## config.mk

```make
export PLATFORM = ihp-sg13g2
export DESIGN_NAME = alu_result_buffer_flat
export DESIGN_NICKNAME = d
export VERILOG_FILES = /design/src/rtl/alu_pkg.sv /design/src/rtl/alu_result_buffer_if.sv /design/src/rtl/alu_rb_fifo.sv /design/src/rtl/alu_result_buffer.sv /design/src/flat_wrapper.sv
export SDC_FILE = /design/constraint.sdc
export NUM_CORES = 1
export LEC_CHECK = 0
export ABC_AREA = 1
export BUFFER_PORTS_ARGS = -buffer_cell sg13g2_buf_2
export CAP_MARGIN = 20
export CORE_MARGIN = 22
export CORE_UTILIZATION = 31
export DETAILED_ROUTE_END_ITERATION = 10
export GPL_ROUTABILITY_DRIVEN = 0
export GPL_TIMING_DRIVEN = 0
export PLACE_DENSITY = 0.53
export SKIP_LAST_GASP = 1
export SLEW_MARGIN = 20
export SYNTH_ARGS = -nofsm -noshare
export SYNTH_HDL_FRONTEND = slang
export SYNTH_SLANG_ARGS = --single-unit
```

## constraint.sdc

```tcl
create_clock -name clk -period 1.39 [get_ports clk]
set_input_delay 0.139 -clock clk [delete_from_list [all_inputs] [get_ports clk]]
set_output_delay 0.139 -clock clk [all_outputs]
set_load 0.05 [all_outputs]
```

## src/rtl/alu_pkg.sv

```systemverilog
// Shared ALU result-side definitions: field widths, status flag bit positions
// and the packed capture entry.
package alu_pkg;

   localparam int FUNC_W     = 4;
   localparam int FLAG_W     = 4;
   localparam int ALU_DATA_W = 8;

   localparam int FLAG_ZERO  = 0;
   localparam int FLAG_NEG   = 1;
   localparam int FLAG_CARRY = 2;
   localparam int FLAG_OVF   = 3;

   typedef struct packed {
      logic [FUNC_W-1:0]     func;
      logic [ALU_DATA_W-1:0] f;
      logic [ALU_DATA_W-1:0] x;
      logic [FLAG_W-1:0]     flags;
   } alu_entry_t;

endpackage

```

## src/rtl/alu_result_buffer_if.sv

```systemverilog
// Producer/consumer bundle of the ALU result buffer; the master modport is the
// ALU plus the writeback consumer, the slave modport is the buffer.
interface alu_result_buffer_if #(
   parameter int DEPTH  = 4,
   parameter int DATA_W = 8
) ();
   import alu_pkg::*;

   localparam int CNT_W = $clog2(DEPTH) + 1;

   logic              in_valid;
   logic              in_ready;
   logic [FUNC_W-1:0] function_select;
   logic [DATA_W-1:0] F;
   logic [DATA_W-1:0] X;
   logic              zero;
   logic              neg;
   logic              carry;
   logic              overflow;
   logic              out_valid;
   logic              out_ready;
   logic [FUNC_W-1:0] out_func;
   logic [DATA_W-1:0] out_F;
   logic [DATA_W-1:0] out_X;
   logic [FLAG_W-1:0] out_flags;
   logic [CNT_W-1:0]  count;
   logic              drop_err;
   logic [FLAG_W-1:0] sticky_flags;
   logic              sticky_clr;

   modport master (
      output in_valid, function_select, F, X, zero, neg, carry, overflow,
             out_ready, sticky_clr,
      input  in_ready, out_valid, out_func, out_F, out_X, out_flags, count,
             drop_err, sticky_flags
   );

   modport slave (
      input  in_valid, function_select, F, X, zero, neg, carry, overflow,
             out_ready, sticky_clr,
      output in_ready, out_valid, out_func, out_F, out_X, out_flags, count,
             drop_err, sticky_flags
   );

endinterface

```

## src/rtl/alu_rb_fifo.sv

```systemverilog
// Generic synchronous FIFO: storage, wrapping pointers and occupancy count.
// Callers must only assert i_push when not full and i_pop when not empty.
module alu_rb_fifo #(
   parameter int DEPTH = 4,
   parameter int WIDTH = 8
) (
   input  logic                       clk,
   input  logic                       rst,
   input  logic                       i_push,
   input  logic                       i_pop,
   input  logic [WIDTH-1:0]           i_data,
   output logic [WIDTH-1:0]           o_data,
   output logic [$clog2(DEPTH):0]     o_count,
   output logic                       o_full,
   output logic                       o_empty
);
   localparam int PW = $clog2(DEPTH);
   localparam int CW = PW + 1;

   logic [WIDTH-1:0] r_mem [DEPTH];
   logic [PW-1:0]    r_wr_ptr;
   logic [PW-1:0]    r_rd_ptr;
   logic [CW-1:0]    r_count;

   // Storage is cleared too so the head outputs read zero out of reset.
   always_ff @(posedge clk) begin
      if (rst) begin
         for (int i = 0; i < DEPTH; i++) r_mem[i] <= '0;
         r_wr_ptr <= '0;
         r_rd_ptr <= '0;
         r_count  <= '0;
      end else begin
         if (i_push) begin
            r_mem[r_wr_ptr] <= i_data;
            r_wr_ptr        <= r_wr_ptr + PW'(1);
         end
         if (i_pop) r_rd_ptr <= r_rd_ptr + PW'(1);
         case ({i_push, i_pop})
            2'b10:   r_count <= r_count + CW'(1);
            2'b01:   r_count <= r_count - CW'(1);
            default: r_count <= r_count;
         endcase
      end
   end

   assign o_data  = r_mem[r_rd_ptr];
   assign o_count = r_count;
   assign o_full  = (r_count == CW'(DEPTH));
   assign o_empty = (r_count == '0);

endmodule

```

## src/rtl/alu_result_buffer.sv

```systemverilog
// Result-side capture buffer for the 8-bit ALU: flag packing, drop detection and
// optional sticky flag accumulation (ALU_RESULT_BUFFER_STICKY_EN) around a FIFO.
module alu_result_buffer
   import alu_pkg::*;
#(
   parameter int DEPTH  = 4,
   parameter int DATA_W = 8
) (
   input  logic               clk,
   input  logic               rst,
   alu_result_buffer_if.slave bus
);
   localparam int ENTRY_W = FUNC_W + 2*DATA_W + FLAG_W;
   localparam int CNT_W   = $clog2(DEPTH) + 1;

   logic [FLAG_W-1:0]  w_in_flags;
   logic [ENTRY_W-1:0] w_wr_data;
   logic [ENTRY_W-1:0] w_rd_data;
   logic [CNT_W-1:0]   w_count;
   logic               w_full;
   logic               w_empty;
   logic               w_push;
   logic               w_pop;
   logic               r_drop_err;

   always_comb begin
      w_in_flags             = '0;
      w_in_flags[FLAG_ZERO]  = bus.zero;
      w_in_flags[FLAG_NEG]   = bus.neg;
      w_in_flags[FLAG_CARRY] = bus.carry;
      w_in_flags[FLAG_OVF]   = bus.overflow;
   end

   assign w_wr_data = {bus.function_select, bus.F, bus.X, w_in_flags};

   // Full blocks pushes even when a pop happens in the same cycle.
   assign bus.in_ready  = !rst && !w_full;
   assign bus.out_valid = !w_empty;
   assign w_push        = bus.in_valid && bus.in_ready;
   assign w_pop         = bus.out_valid && bus.out_ready;

   alu_rb_fifo #(
      .DEPTH (DEPTH),
      .WIDTH (ENTRY_W)
   ) u_fifo (
      .clk     (clk),
      .rst     (rst),
      .i_push  (w_push),
      .i_pop   (w_pop),
      .i_data  (w_wr_data),
      .o_data  (w_rd_data),
      .o_count (w_count),
      .o_full  (w_full),
      .o_empty (w_empty)
   );

   assign bus.out_func  = w_rd_data[ENTRY_W-1 -: FUNC_W];
   assign bus.out_F     = w_rd_data[2*DATA_W+FLAG_W-1 -: DATA_W];
   assign bus.out_X     = w_rd_data[DATA_W+FLAG_W-1 -: DATA_W];
   assign bus.out_flags = w_rd_data[FLAG_W-1:0];
   assign bus.count     = w_count;

   always_ff @(posedge clk) begin
      if (rst) r_drop_err <= 1'b0;
      else     r_drop_err <= bus.in_valid && !bus.in_ready;
   end

   assign bus.drop_err = r_drop_err;

`ifdef ALU_RESULT_BUFFER_STICKY_EN
   logic [FLAG_W-1:0] r_sticky;

   always_ff @(posedge clk) begin
      if (rst)                 r_sticky <= '0;
      else if (bus.sticky_clr) r_sticky <= w_push ? w_in_flags : '0;
      else if (w_push)         r_sticky <= r_sticky | w_in_flags;
   end

   assign bus.sticky_flags = r_sticky;
`else
   logic w_unused_sticky_clr;
   assign w_unused_sticky_clr = bus.sticky_clr;
   assign bus.sticky_flags    = '0;
`endif

endmodule

```

## src/flat_wrapper.sv

```systemverilog
// flat-port wrapper written by rule: the top's interface ports become plain ports
module alu_result_buffer_flat import alu_pkg::*;
#(
   parameter int DEPTH  = 4,
   parameter int DATA_W = 8
)
  (clk, rst, bus_in_valid, bus_function_select, bus_F, bus_X, bus_zero, bus_neg, bus_carry, bus_overflow, bus_out_ready, bus_sticky_clr, bus_in_ready, bus_out_valid, bus_out_func, bus_out_F, bus_out_X, bus_out_flags, bus_count, bus_drop_err, bus_sticky_flags);
  alu_result_buffer_if #(.DEPTH(DEPTH), .DATA_W(DATA_W)) bus_i ();
  input  logic clk;
  input  logic rst;
  input wire logic [$bits(bus_i.in_valid)-1:0] bus_in_valid;
  input wire logic [$bits(bus_i.function_select)-1:0] bus_function_select;
  input wire logic [$bits(bus_i.F)-1:0] bus_F;
  input wire logic [$bits(bus_i.X)-1:0] bus_X;
  input wire logic [$bits(bus_i.zero)-1:0] bus_zero;
  input wire logic [$bits(bus_i.neg)-1:0] bus_neg;
  input wire logic [$bits(bus_i.carry)-1:0] bus_carry;
  input wire logic [$bits(bus_i.overflow)-1:0] bus_overflow;
  input wire logic [$bits(bus_i.out_ready)-1:0] bus_out_ready;
  input wire logic [$bits(bus_i.sticky_clr)-1:0] bus_sticky_clr;
  output wire logic [$bits(bus_i.in_ready)-1:0] bus_in_ready;
  output wire logic [$bits(bus_i.out_valid)-1:0] bus_out_valid;
  output wire logic [$bits(bus_i.out_func)-1:0] bus_out_func;
  output wire logic [$bits(bus_i.out_F)-1:0] bus_out_F;
  output wire logic [$bits(bus_i.out_X)-1:0] bus_out_X;
  output wire logic [$bits(bus_i.out_flags)-1:0] bus_out_flags;
  output wire logic [$bits(bus_i.count)-1:0] bus_count;
  output wire logic [$bits(bus_i.drop_err)-1:0] bus_drop_err;
  output wire logic [$bits(bus_i.sticky_flags)-1:0] bus_sticky_flags;
  assign bus_i.in_valid = bus_in_valid;
  assign bus_i.function_select = bus_function_select;
  assign bus_i.F = bus_F;
  assign bus_i.X = bus_X;
  assign bus_i.zero = bus_zero;
  assign bus_i.neg = bus_neg;
  assign bus_i.carry = bus_carry;
  assign bus_i.overflow = bus_overflow;
  assign bus_i.out_ready = bus_out_ready;
  assign bus_i.sticky_clr = bus_sticky_clr;
  assign bus_in_ready = bus_i.in_ready;
  assign bus_out_valid = bus_i.out_valid;
  assign bus_out_func = bus_i.out_func;
  assign bus_out_F = bus_i.out_F;
  assign bus_out_X = bus_i.out_X;
  assign bus_out_flags = bus_i.out_flags;
  assign bus_count = bus_i.count;
  assign bus_drop_err = bus_i.drop_err;
  assign bus_sticky_flags = bus_i.sticky_flags;
  alu_result_buffer #(.DEPTH(DEPTH), .DATA_W(DATA_W)) u_core (.clk(clk), .rst(rst), .bus(bus_i));
endmodule
```

==> run_results.csv, run 1 <==
group,metric,value,unit
outcome,run_status,"complete, but fails checks",
outcome,violations,"max-fanout violations",
clock_tree,clk_path_buf_depth,2,
clock_tree,cts_root_buf,"buf_8",
detailed_routing,drtIter0Drc,216,
critical_path,slowest_stage,"dfrbpq_2",
sta,drv_fanout,1,
detailed_routing,firstDrtPassIters,4,
clock_tree,cts_tree,"done",
synth,synth_comb_area_leader,"simple AND/OR/NAND/NOR gates",
synth,synth_xor_area_share,0.307,%
pwr,leakage,1160,nW
critical_path,crit_path_end_kind,"output port",
clock_tree,cts_buffers,17,
critical_path,cpPeakStageDelay,230,ps
sta,report.final.slew_viol_count,0,
floorplanning,core,30300,um2
global_route,use_metal3,11.1,%
critical_path,cp.required,1250,ps
critical_path,start_kind,"flop",
finish,drive_gt1_share,24.4,%
sta,slew_headroom,90.5,%
clock_tree,cts_max_level,4,
sta,tightest_slew,238,ps
critical_path,cp_max_fo,8,
pwr,finalPower,9.24,mW
detailed_routing,vias_per_cell,5.52,
flow_run,maxCapViolations,0,
pwr,power_switching,2.18,mW
sta,min_period_over_period,96.1,%
sta,setup_viol,0,
critical_path,crit_family,"buffers and inverters",
global_route,grt_pass1_wl,34200,um
critical_path,reg2reg_slack,80,ps
clock_tree,path_clk_slew,30,ps
synth,yosys_warnings,1,
finish,areaGrowthSynthToFinish,35.9,%
global_route,grt_busiest_layer,"Metal2",
sta,hold_viol,0,
pwr,pwr-share-comb,22.8,%
synth,synth_top_area_cell,"dfrbpq_1",
floorplanning,dieHeight,219,um
clock_tree,clock-sinks,106,
global_route,grtUsagemetal2,15.1,%
detailed_routing,drt_wl_total,22900,um
floorplanning,num_tap_cells,0,
global_route,antenna_found_initial,0,
critical_path,rr_startpoint,"u_core.u_fifo.o_count[2]",
detailed_routing,route.vias.total,4646,
sta,clock.fmax,749,MHz
sta,grt_setup_unrepaired,"true",
pwr,power_density,718,nW/um2
detailed_routing,antenna_left,0,
finish,num_antenna_cells,0,
finish,fillers,1888,
floorplanning,dieWidth,219,um
finish,final_cells,841,
min_path,hp-class,"in -> reg",
synth,ys_seq_area_share,54.8,%
sta,finalClockSkew,3.20,ps
critical_path,path_buf_inv,5,
synth,synth_area_leaders,"dfrbpq_1 (55%), nand3_1 (7.4%), o21ai_1 (7.2%)",
placed_design,hpwl,18000,um
synth,synth.avg_cell_area,16.2,um2
global_route,grt_max_degree,17,
global_route,grt.overflow.total,0,
finish,nets,866,
floorplanning,rows,46,
sta,hold_slack,22.0,ps
critical_path,worst_r2r_endpoint,"u_core.u_fifo.r_mem[1][22]",
clock_tree,worstSkewPairLatency,300,ps
pwr,ir_worst_vdd,6.31,mV
floorplanning,start_util,31.3,%
pwr,switching_share,23.6,%
synth,synth_simple_gate_area_share,21.9,%
global_route,track_usage,6.54,%
placed_design,dp_cells,791,
pwr,p_clk_share,28.5,%
detailed_routing,drt-wirelength-per-cell,27.2,um
placed_design,port-buffer-count,56,
critical_path,reg2reg_depth,10,
synth,netlist_area,9470,um2
finish,final_common_cell,"tiehi",
synth,synth_cell_types,25,
synth,synthMuxAreaShare,0,%
finish,layout_common_cells,"tiehi (106), dfrbpq_1 (101), nand2_1 (88)",
global_route,use_metal4,0.464,%
critical_path,worstSetupEndpoint,"bus_out_flags[3]",
detailed_routing,drc,0,
sta,setup-tns-final,0,ps
synth,synth_cells,585,
critical_path,worstPathArrival,1200,ps
synth,synth-compound-area-share,15.0,%
synth,synth_top_area_share,54.8,%
pwr,pwr-share-seq,48.6,%
sta,fin_crit,1340,ps
floorplanning,die-area,47900,um2
critical_path,cp_cell_sequence,"buf_8 > buf_16 > buf_8 > buf_16 > a21oi_1 > a22oi_1 > buf_4",
synth,ys_ff_latch,106,
floorplanning,io_pins,63,
pwr,internal_power,7.05,mW
critical_path,path_depth,7,
critical_path,worstSetupPathType,"reg -> out",
global_route,grt_pass1_vias,4809,
kinds of logic after synthesis:
logic type / Yosys count
AO/OA/AOI/OAI: 151
XOR/XNOR: 2
buffers and inverters: 84
flip-flops: 106
other: 2
AND/OR/NAND/NOR: 240
worst register-to-register path: stages, from the launching register on:
cell and delay, ps:
dfrbpq_2 210, inv_2 60, nor3_2 120, nor2b_2 90, nand3_1 50, buf_2 100, buf_4 100, buf_2 140
buf_4 130, buf_4 120, o21ai_1 80
layout make-up:
cell class,count,area [um2],area share [%]
inverters,33,192,1.49
repair buffers,127,1600,12.4
plain buffers,49,729,5.67
clock inverters,6,32.7,0.254
clock buffers,17,749,5.82
tie cells,110,798,6.20
flip-flops and latches,106,5200,40.4
multi-input cells,393,3570,27.7
power by group through the flow:
stage	logic [mW]	registers [mW]	clock network, mW
detailed placement	1.53	4.50	0
finish	2.11	4.49	2.64
floorplan	0.925	4.53	0
CTS	1.82	4.48	2.69
global route	2.27	4.50	2.79
global placement	1.45	4.49	0
how the worst min path moves through the flow:
stage | start | depth (start not counted) | to | slack [ps]
finish | bus_overflow | 3 | u_core.u_fifo.r_mem[3][3] | 20
global route | bus_X[7] | 3 | u_core.u_fifo.r_mem[3][11] | 3
CTS | bus_X[7] | 3 | u_core.u_fifo.r_mem[3][11] | 0.09
detailed placement | u_core.u_fifo.r_mem[3][20] | 2 | u_core.u_fifo.r_mem[3][20] | 280
global placement | rst | 2 | u_core.u_fifo.o_count[1] | 270
floorplan | bus_zero | 2 | u_core.u_fifo.r_mem[3][0] | 250
registers in the layout, summed over array words and instances, names as in the netlist, named ones only:
signal                  flops
u_core.u_fifo.r_mem        96
u_core.u_fifo.r_rd_ptr      2
u_core.u_fifo.o_count       3
u_core.u_fifo.r_wr_ptr      2
u_core.bus.drop_err         1
synth_stat cells, drive strengths merged:
cell type and n:
a21oi 52, a22oi 24, and2 1, buf 51, dfrbpq 106, inv 33, nand2 134, nand2b 1
nand3 77, nor2 19, nor2b 4, nor3 4, o21ai 75, tiehi 1, tielo 1, xnor2 1
xor2 1
repair_timing:
| action | in CTS | in global routing |
|---|---|---|
| endpoints found under the hold margin | 5 | 0 |
| hold buffers | 5 | 0 |
| endpoints found under the setup margin | 89 | 90 |
| setup buffers | 5 | 19 |
| gates resized for setup | 91 | 38 |
| pin swaps | 6 | 11 |
| gates cloned | 0 | 0 |
layer usage:
layer   wire, um  up-vias
Metal1         -     2450
Metal2     11400     2081
Metal3     10500      115
Metal4       962        0
Metal5         0        -
per-stage QoR:
stage | setup slack (ps) | utilization [%] | instance area [um2]
2_1_floorplan | 123 | - | 10300
3_5_place_dp | -531 | 36.5 | 11100
4_1_cts | -31.1 | 40.8 | 12400
6_report | 54.2 | 42.5 | 12900
5_1_grt | -34.4 | 42.5 | 12900
3_3_place_gp | -49.7 | 35.5 | 10800
(Power assumes the default switching activity.)
==> run 2, diff against run 1 <==
- CORE_MARGIN: 22 -> unset
==> run 2 against run 1 <==
  * The flow still finishes with violations (max-fanout violations)
  * Non-clock buffer count is 8 lower
  * Total power is 0.48% lower
  * Cell count is 0.95% lower
  * Combinational power is 2% lower
  * First-iteration DRC count is 17% lower
  * Core utilization is 0.45 points higher
  * Sequential cell count stayed put
  * Clock power hardly changed
  * Maximum frequency is 1.3% lower
  * Die area is 8.1% lower
  * Critical path type unchanged
  * Critical endpoint is now bus_out_F[5]
  * Highest routed layer is now Metal5
==> run_results.csv, run 2 (synthesis gave the netlist of run 1 again) <==
group,metric,value,unit
clock_tree,cts_root_buf,"buf_8",
pwr,leakage,1140,nW
critical_path,crit_path_end_kind,"output port",
min_path,hp-start,"bus_X[3]",
floorplanning,num_tap_cells,0,
detailed_routing,route.vias.total,4612,
detailed_routing,drt_wl_total,22900,um
sta,drv_fanout,1,
critical_path,start_kind,"flop",
sta,finalClockSkew,4.86,ps
critical_path,path_common_cell,"buf_16",
pwr,ir_worst_vdd,12.0,mV
floorplanning,die-area,44000,um2
detailed_routing,drc,0,
outcome,run_status,"complete, but fails checks",
critical_path,slowest_stage,"dfrbpq_2",
finish,regMostFlops,"u_core.u_fifo.r_mem",
critical_path,cp_max_fo,8,
sta,clock.fmax,739,MHz
finish,num_antenna_cells,0,
critical_path,reg2reg_slack,70,ps
sta,hold_viol,0,
clock_tree,clk_path_buf_depth,2,
sta,tightest_slew,240,ps
placed_design,placed_area,11100,um2
pwr,power_density,722,nW/um2
critical_path,worstSetupPathType,"reg -> out",
global_route,antenna_found_initial,0,
sta,setup_viol,0,
finish,drive_gt1_share,23.8,%
outcome,violations,"max-fanout violations",
sta,fin_crit,1350,ps
floorplanning,rows,45,
finish,largest_reg_flops,96,
detailed_routing,firstDrtPassIters,4,
floorplanning,dieWidth,210,um
min_path,hp-class,"in -> reg",
global_route,grt.overflow.total,0,
critical_path,cpPeakStageDelay,230,ps
floorplanning,start_util,31.9,%
finish,final_common_cell,"tiehi",
clock_tree,cts_buffers,17,
critical_path,crit_family,"buffers and inverters",
critical_path,cp.required,1250,ps
detailed_routing,antenna_left,0,
sta,grt_setup_unrepaired,"true",
global_route,grt_max_degree,17,
clock_tree,path_clk_slew,30,ps
sta,slew_headroom,90.4,%
finish,areaGrowthSynthToFinish,34.4,%
placed_design,port-buffer-count,56,
sta,min_period_over_period,97.3,%
detailed_routing,drt-wirelength-per-cell,27.5,um
clock_tree,cts_tree,"done",
critical_path,cp_cell_sequence,"buf_8 > buf_16 > buf_16 > buf_16 > a21oi_2 > a22oi_1 > buf_8",
finish,layout_common_cells,"tiehi (106), dfrbpq_1 (101), nand2_1 (89)",
detailed_routing,drtIter0Drc,180,
finish,final_area,12700,um2
finish,nets,858,
clock_tree,cts_max_level,4,
detailed_routing,vias_per_cell,5.54,
placed_design,hpwl,18100,um
critical_path,rr_startpoint,"u_core.u_fifo.o_count[1]",
global_route,track_usage,7.05,%
flow_run,maxCapViolations,0,
clock_tree,worstSkewPairLatency,300,ps
critical_path,worstPathArrival,1210,ps
global_route,grt_pass1_wl,34400,um
floorplanning,io_pins,63,
global_route,grt_pass1_vias,4768,
pwr,finalPower,9.19,mW
critical_path,path_buf_inv,5,
clock_tree,clock-sinks,106,
floorplanning,dieHeight,210,um
floorplanning,core,29600,um2
sta,report.final.slew_viol_count,0,
-- run 2: report_power, final --
| group | switching, mW | total (mW) | internal (mW) |
|---|---|---|---|
| clock network | 0.902 | 2.64 | 1.74 |
| logic | 1.19 | 2.07 | 0.882 |
| registers | 0.0905 | 4.48 | 4.39 |
| total | 2.18 | 9.19 | 7.01 |
-- run 2: repair_timing --
action                                  4_1_cts  5_1_grt
hold buffers                                  2        1
pin swaps                                     7        6
setup buffers                                 3       15
endpoints found under the hold margin         2        1
endpoints found under the setup margin       89       88
resized for setup                            82       44
-- run 2: area by class of cell --
type                       instances  area [um2]
multi-input combinational        393        3540
buffer                            49         700
tie                              110         798
timing repair buffer             119        1510
clock buffer                      17         749
sequential                       106        5200
inverter                          33         191
fill                            1837       16900
clock inverter                     6        32.7
-- run 2: through the flow --
| stage | instances | util [%] | setup WS [ps] | setup TNS (ps) | hold WS, ps |
|---|---|---|---|---|---|
| detailed placement | 791 | 37.3 | -484 | -22120 | 281 |
| finish | 833 | 42.9 | 37.2 | 0 | 24.3 |
| global route | 833 | 42.9 | -19.9 | -150 | 5.78 |
| global placement | 749 | 36.3 | -39.3 | -94.3 | 263 |
| floorplan | 693 | - | 123 | 0 | 246 |
| CTS | 817 | 41.4 | -27.5 | -44.8 | 3.23 |
-- run 2: worst min-delay path: stages --
cell and delay (ps):
buf_2 60, nand3_1 50, nand2_2 40
-- run 2: path summary, 6_finish.rpt --
| check | end | cells after the start |
|---|---|---|
| max | bus_out_F[5] | 7 |
| min | u_core.u_fifo.r_mem[3][7] | 3 |
| max reg2reg | u_core.u_fifo.r_mem[2][17] | 9 |
| min reg2reg | u_core.u_fifo.r_mem[3][0] | 2 |
-- run 2: layer usage --
metal / global-route usage [%] / wire length [um] / vias up
Metal1: - / - / 2430
Metal2: 16.8 / 12100 / 2099
Metal3: 11.5 / 10200 / 80
Metal4: 0.550 / 598 / 3
Metal5: 0 / 36 / -
==> run 3, diff against run 2 <==
- CORE_MARGIN: unset -> 35
==> run 3 against run 2 <==
  * Die area grew 36%
  * Cell count is 0.24% higher
  * Largest cell class unchanged
  * Critical endpoint is now bus_out_flags[3]
  * Sequential share of layout area fell by 0.88 points
  * Critical path type unchanged
  * The flow still finishes with violations (max-fanout violations)
==> run_results.csv, run 3 (synthesis gave the netlist of run 1 again) <==
group,metric,value,unit
outcome,run_status,"complete, but fails checks",
outcome,violations,"max-fanout violations",
critical_path,crit_family,"buffers and inverters",
clock_tree,cts_max_level,4,
detailed_routing,drt-wirelength-per-cell,28.8,um
floorplanning,die-area,59900,um2
clock_tree,cts_root_buf,"buf_8",
finish,largest_reg_flops,96,
finish,final_common_cell,"tiehi",
critical_path,path_buf_inv,5,
pwr,finalPower,9.36,mW
finish,layout_common_cells,"tiehi (106), dfrbpq_1 (102), nand2_1 (86)",
sta,slew_headroom,90.8,%
placed_design,hpwl,19200,um
sta,hold_viol,0,
floorplanning,core,29700,um2
detailed_routing,vias_per_cell,5.57,
pwr,power_density,720,nW/um2
min_path,hp-class,"in -> reg",
sta,grt_setup_unrepaired,"true",
critical_path,worstPathArrival,1220,ps
critical_path,start_kind,"flop",
finish,nets,860,
finish,num_antenna_cells,0,
floorplanning,dieWidth,245,um
global_route,antenna_found_initial,0,
critical_path,path_common_cell,"buf_16",
clock_tree,cts_buffers,17,
finish,fin_util,43.7,%
global_route,grt.overflow.total,0,
global_route,grt_max_degree,17,
clock_tree,worstSkewPairLatency,310,ps
clock_tree,cts_tree,"done",
critical_path,slowest_stage,"dfrbpq_2",
floorplanning,start_util,31.9,%
clock_tree,path_clk_slew,30,ps
pwr,ir_worst_vdd,9.36,mV
detailed_routing,drc,0,
critical_path,worstSetupPathType,"reg -> out",
floorplanning,dieHeight,245,um
finish,fillers,1822,
sta,fin_crit,1350,ps
sta,fin_ws,35.6,ps
clock_tree,clk_path_buf_depth,2,
sta,drv_fanout,1,
detailed_routing,route.vias.total,4652,
critical_path,cpPeakStageDelay,250,ps
sta,finalClockSkew,3.69,ps
floorplanning,num_tap_cells,0,
critical_path,cp.required,1250,ps
flow_run,maxCapViolations,0,
critical_path,reg2reg_slack,80,ps
sta,clock.fmax,738,MHz
sta,setup_viol,0,
placed_design,port-buffer-count,56,
critical_path,cp_max_fo,8,
critical_path,cp_cell_sequence,"buf_8 > buf_16 > buf_16 > buf_16 > a21oi_2 > a22oi_1 > buf_8",
detailed_routing,firstDrtPassIters,4,
global_route,grt_pass1_wl,35400,um
detailed_routing,antenna_left,0,
pwr,leakage,1130,nW
placed_design,place_ws,-476,ps
floorplanning,io_pins,63,
sta,tightest_slew,231,ps
global_route,grt_pass1_vias,4906,
clock_tree,clock-sinks,106,
finish,areaGrowthSynthToFinish,37.3,%
finish,drive_gt1_share,25.0,%
detailed_routing,drt_wl_total,24000,um
sta,min_period_over_period,97.4,%
finish,regMostFlops,"u_core.u_fifo.r_mem",
floorplanning,rows,45,
global_route,track_usage,5.38,%
critical_path,crit_path_end_kind,"output port",
sta,report.final.slew_viol_count,0,
placed_design,dp_cells,791,
detailed_routing,drtIter0Drc,227,
sta,setup-tns-final,0,ps
finish,final_cells,835,
## run 3: path summary, 6_finish.rpt
check	cells past startpoint	start	to
setup / recovery	7	flop	bus_out_flags[3]
hold / removal	3	bus_carry	u_core.u_fifo.r_mem[3][2]
setup reg to reg	9	u_core.u_fifo.o_count[1]	u_core.u_fifo.r_mem[2][7]
hold reg to reg	2	u_core.u_fifo.r_mem[2][10]	u_core.u_fifo.r_mem[2][10]
## run 3: power breakdown
part | internal (mW) | switching [mW]
logic | 1.01 | 1.22
registers | 4.39 | 0.0959
clock network | 1.74 | 0.910
total | 7.14 | 2.22
## run 3: stage by stage
stage	area (um2)	hold WS, ps
floorplan	10300	246
global placement	10800	265
detailed placement	11100	281
CTS	12400	3.26
global route	13000	5.47
finish	13000	18.6
## run 3: repair_timing
item	4_1_cts	5_1_grt
pin swaps	8	9
setup buffers	5	11
hold buffers	7	0
endpoints found under the setup margin	92	78
gates resized for setup	88	63
endpoints found under the hold margin	7	0
## run 3: area by class of cell
class | count | area [um2] | area share [%]
buffer | 49 | 766 | 5.89
tie | 110 | 798 | 6.14
multi-input combinational | 393 | 3590 | 27.6
inverter | 33 | 192 | 1.48
clock inverter | 6 | 32.7 | 0.251
clock buffer | 17 | 749 | 5.76
sequential | 106 | 5200 | 40.0
timing repair buffer | 121 | 1670 | 12.9
## run 3: worst min-delay path, cell delays in order
cell and delay [ps]:
buf_2 60, nand3_1 40, nand2_1 40
## run 3: layer usage
metal	vias up	GRT usage [%]	wire length, um
Metal2	2117	12.9	12600
Metal3	91	8.94	10800
Metal5	-	0	17
Metal1	2438	-	-
Metal4	6	0.0510	587
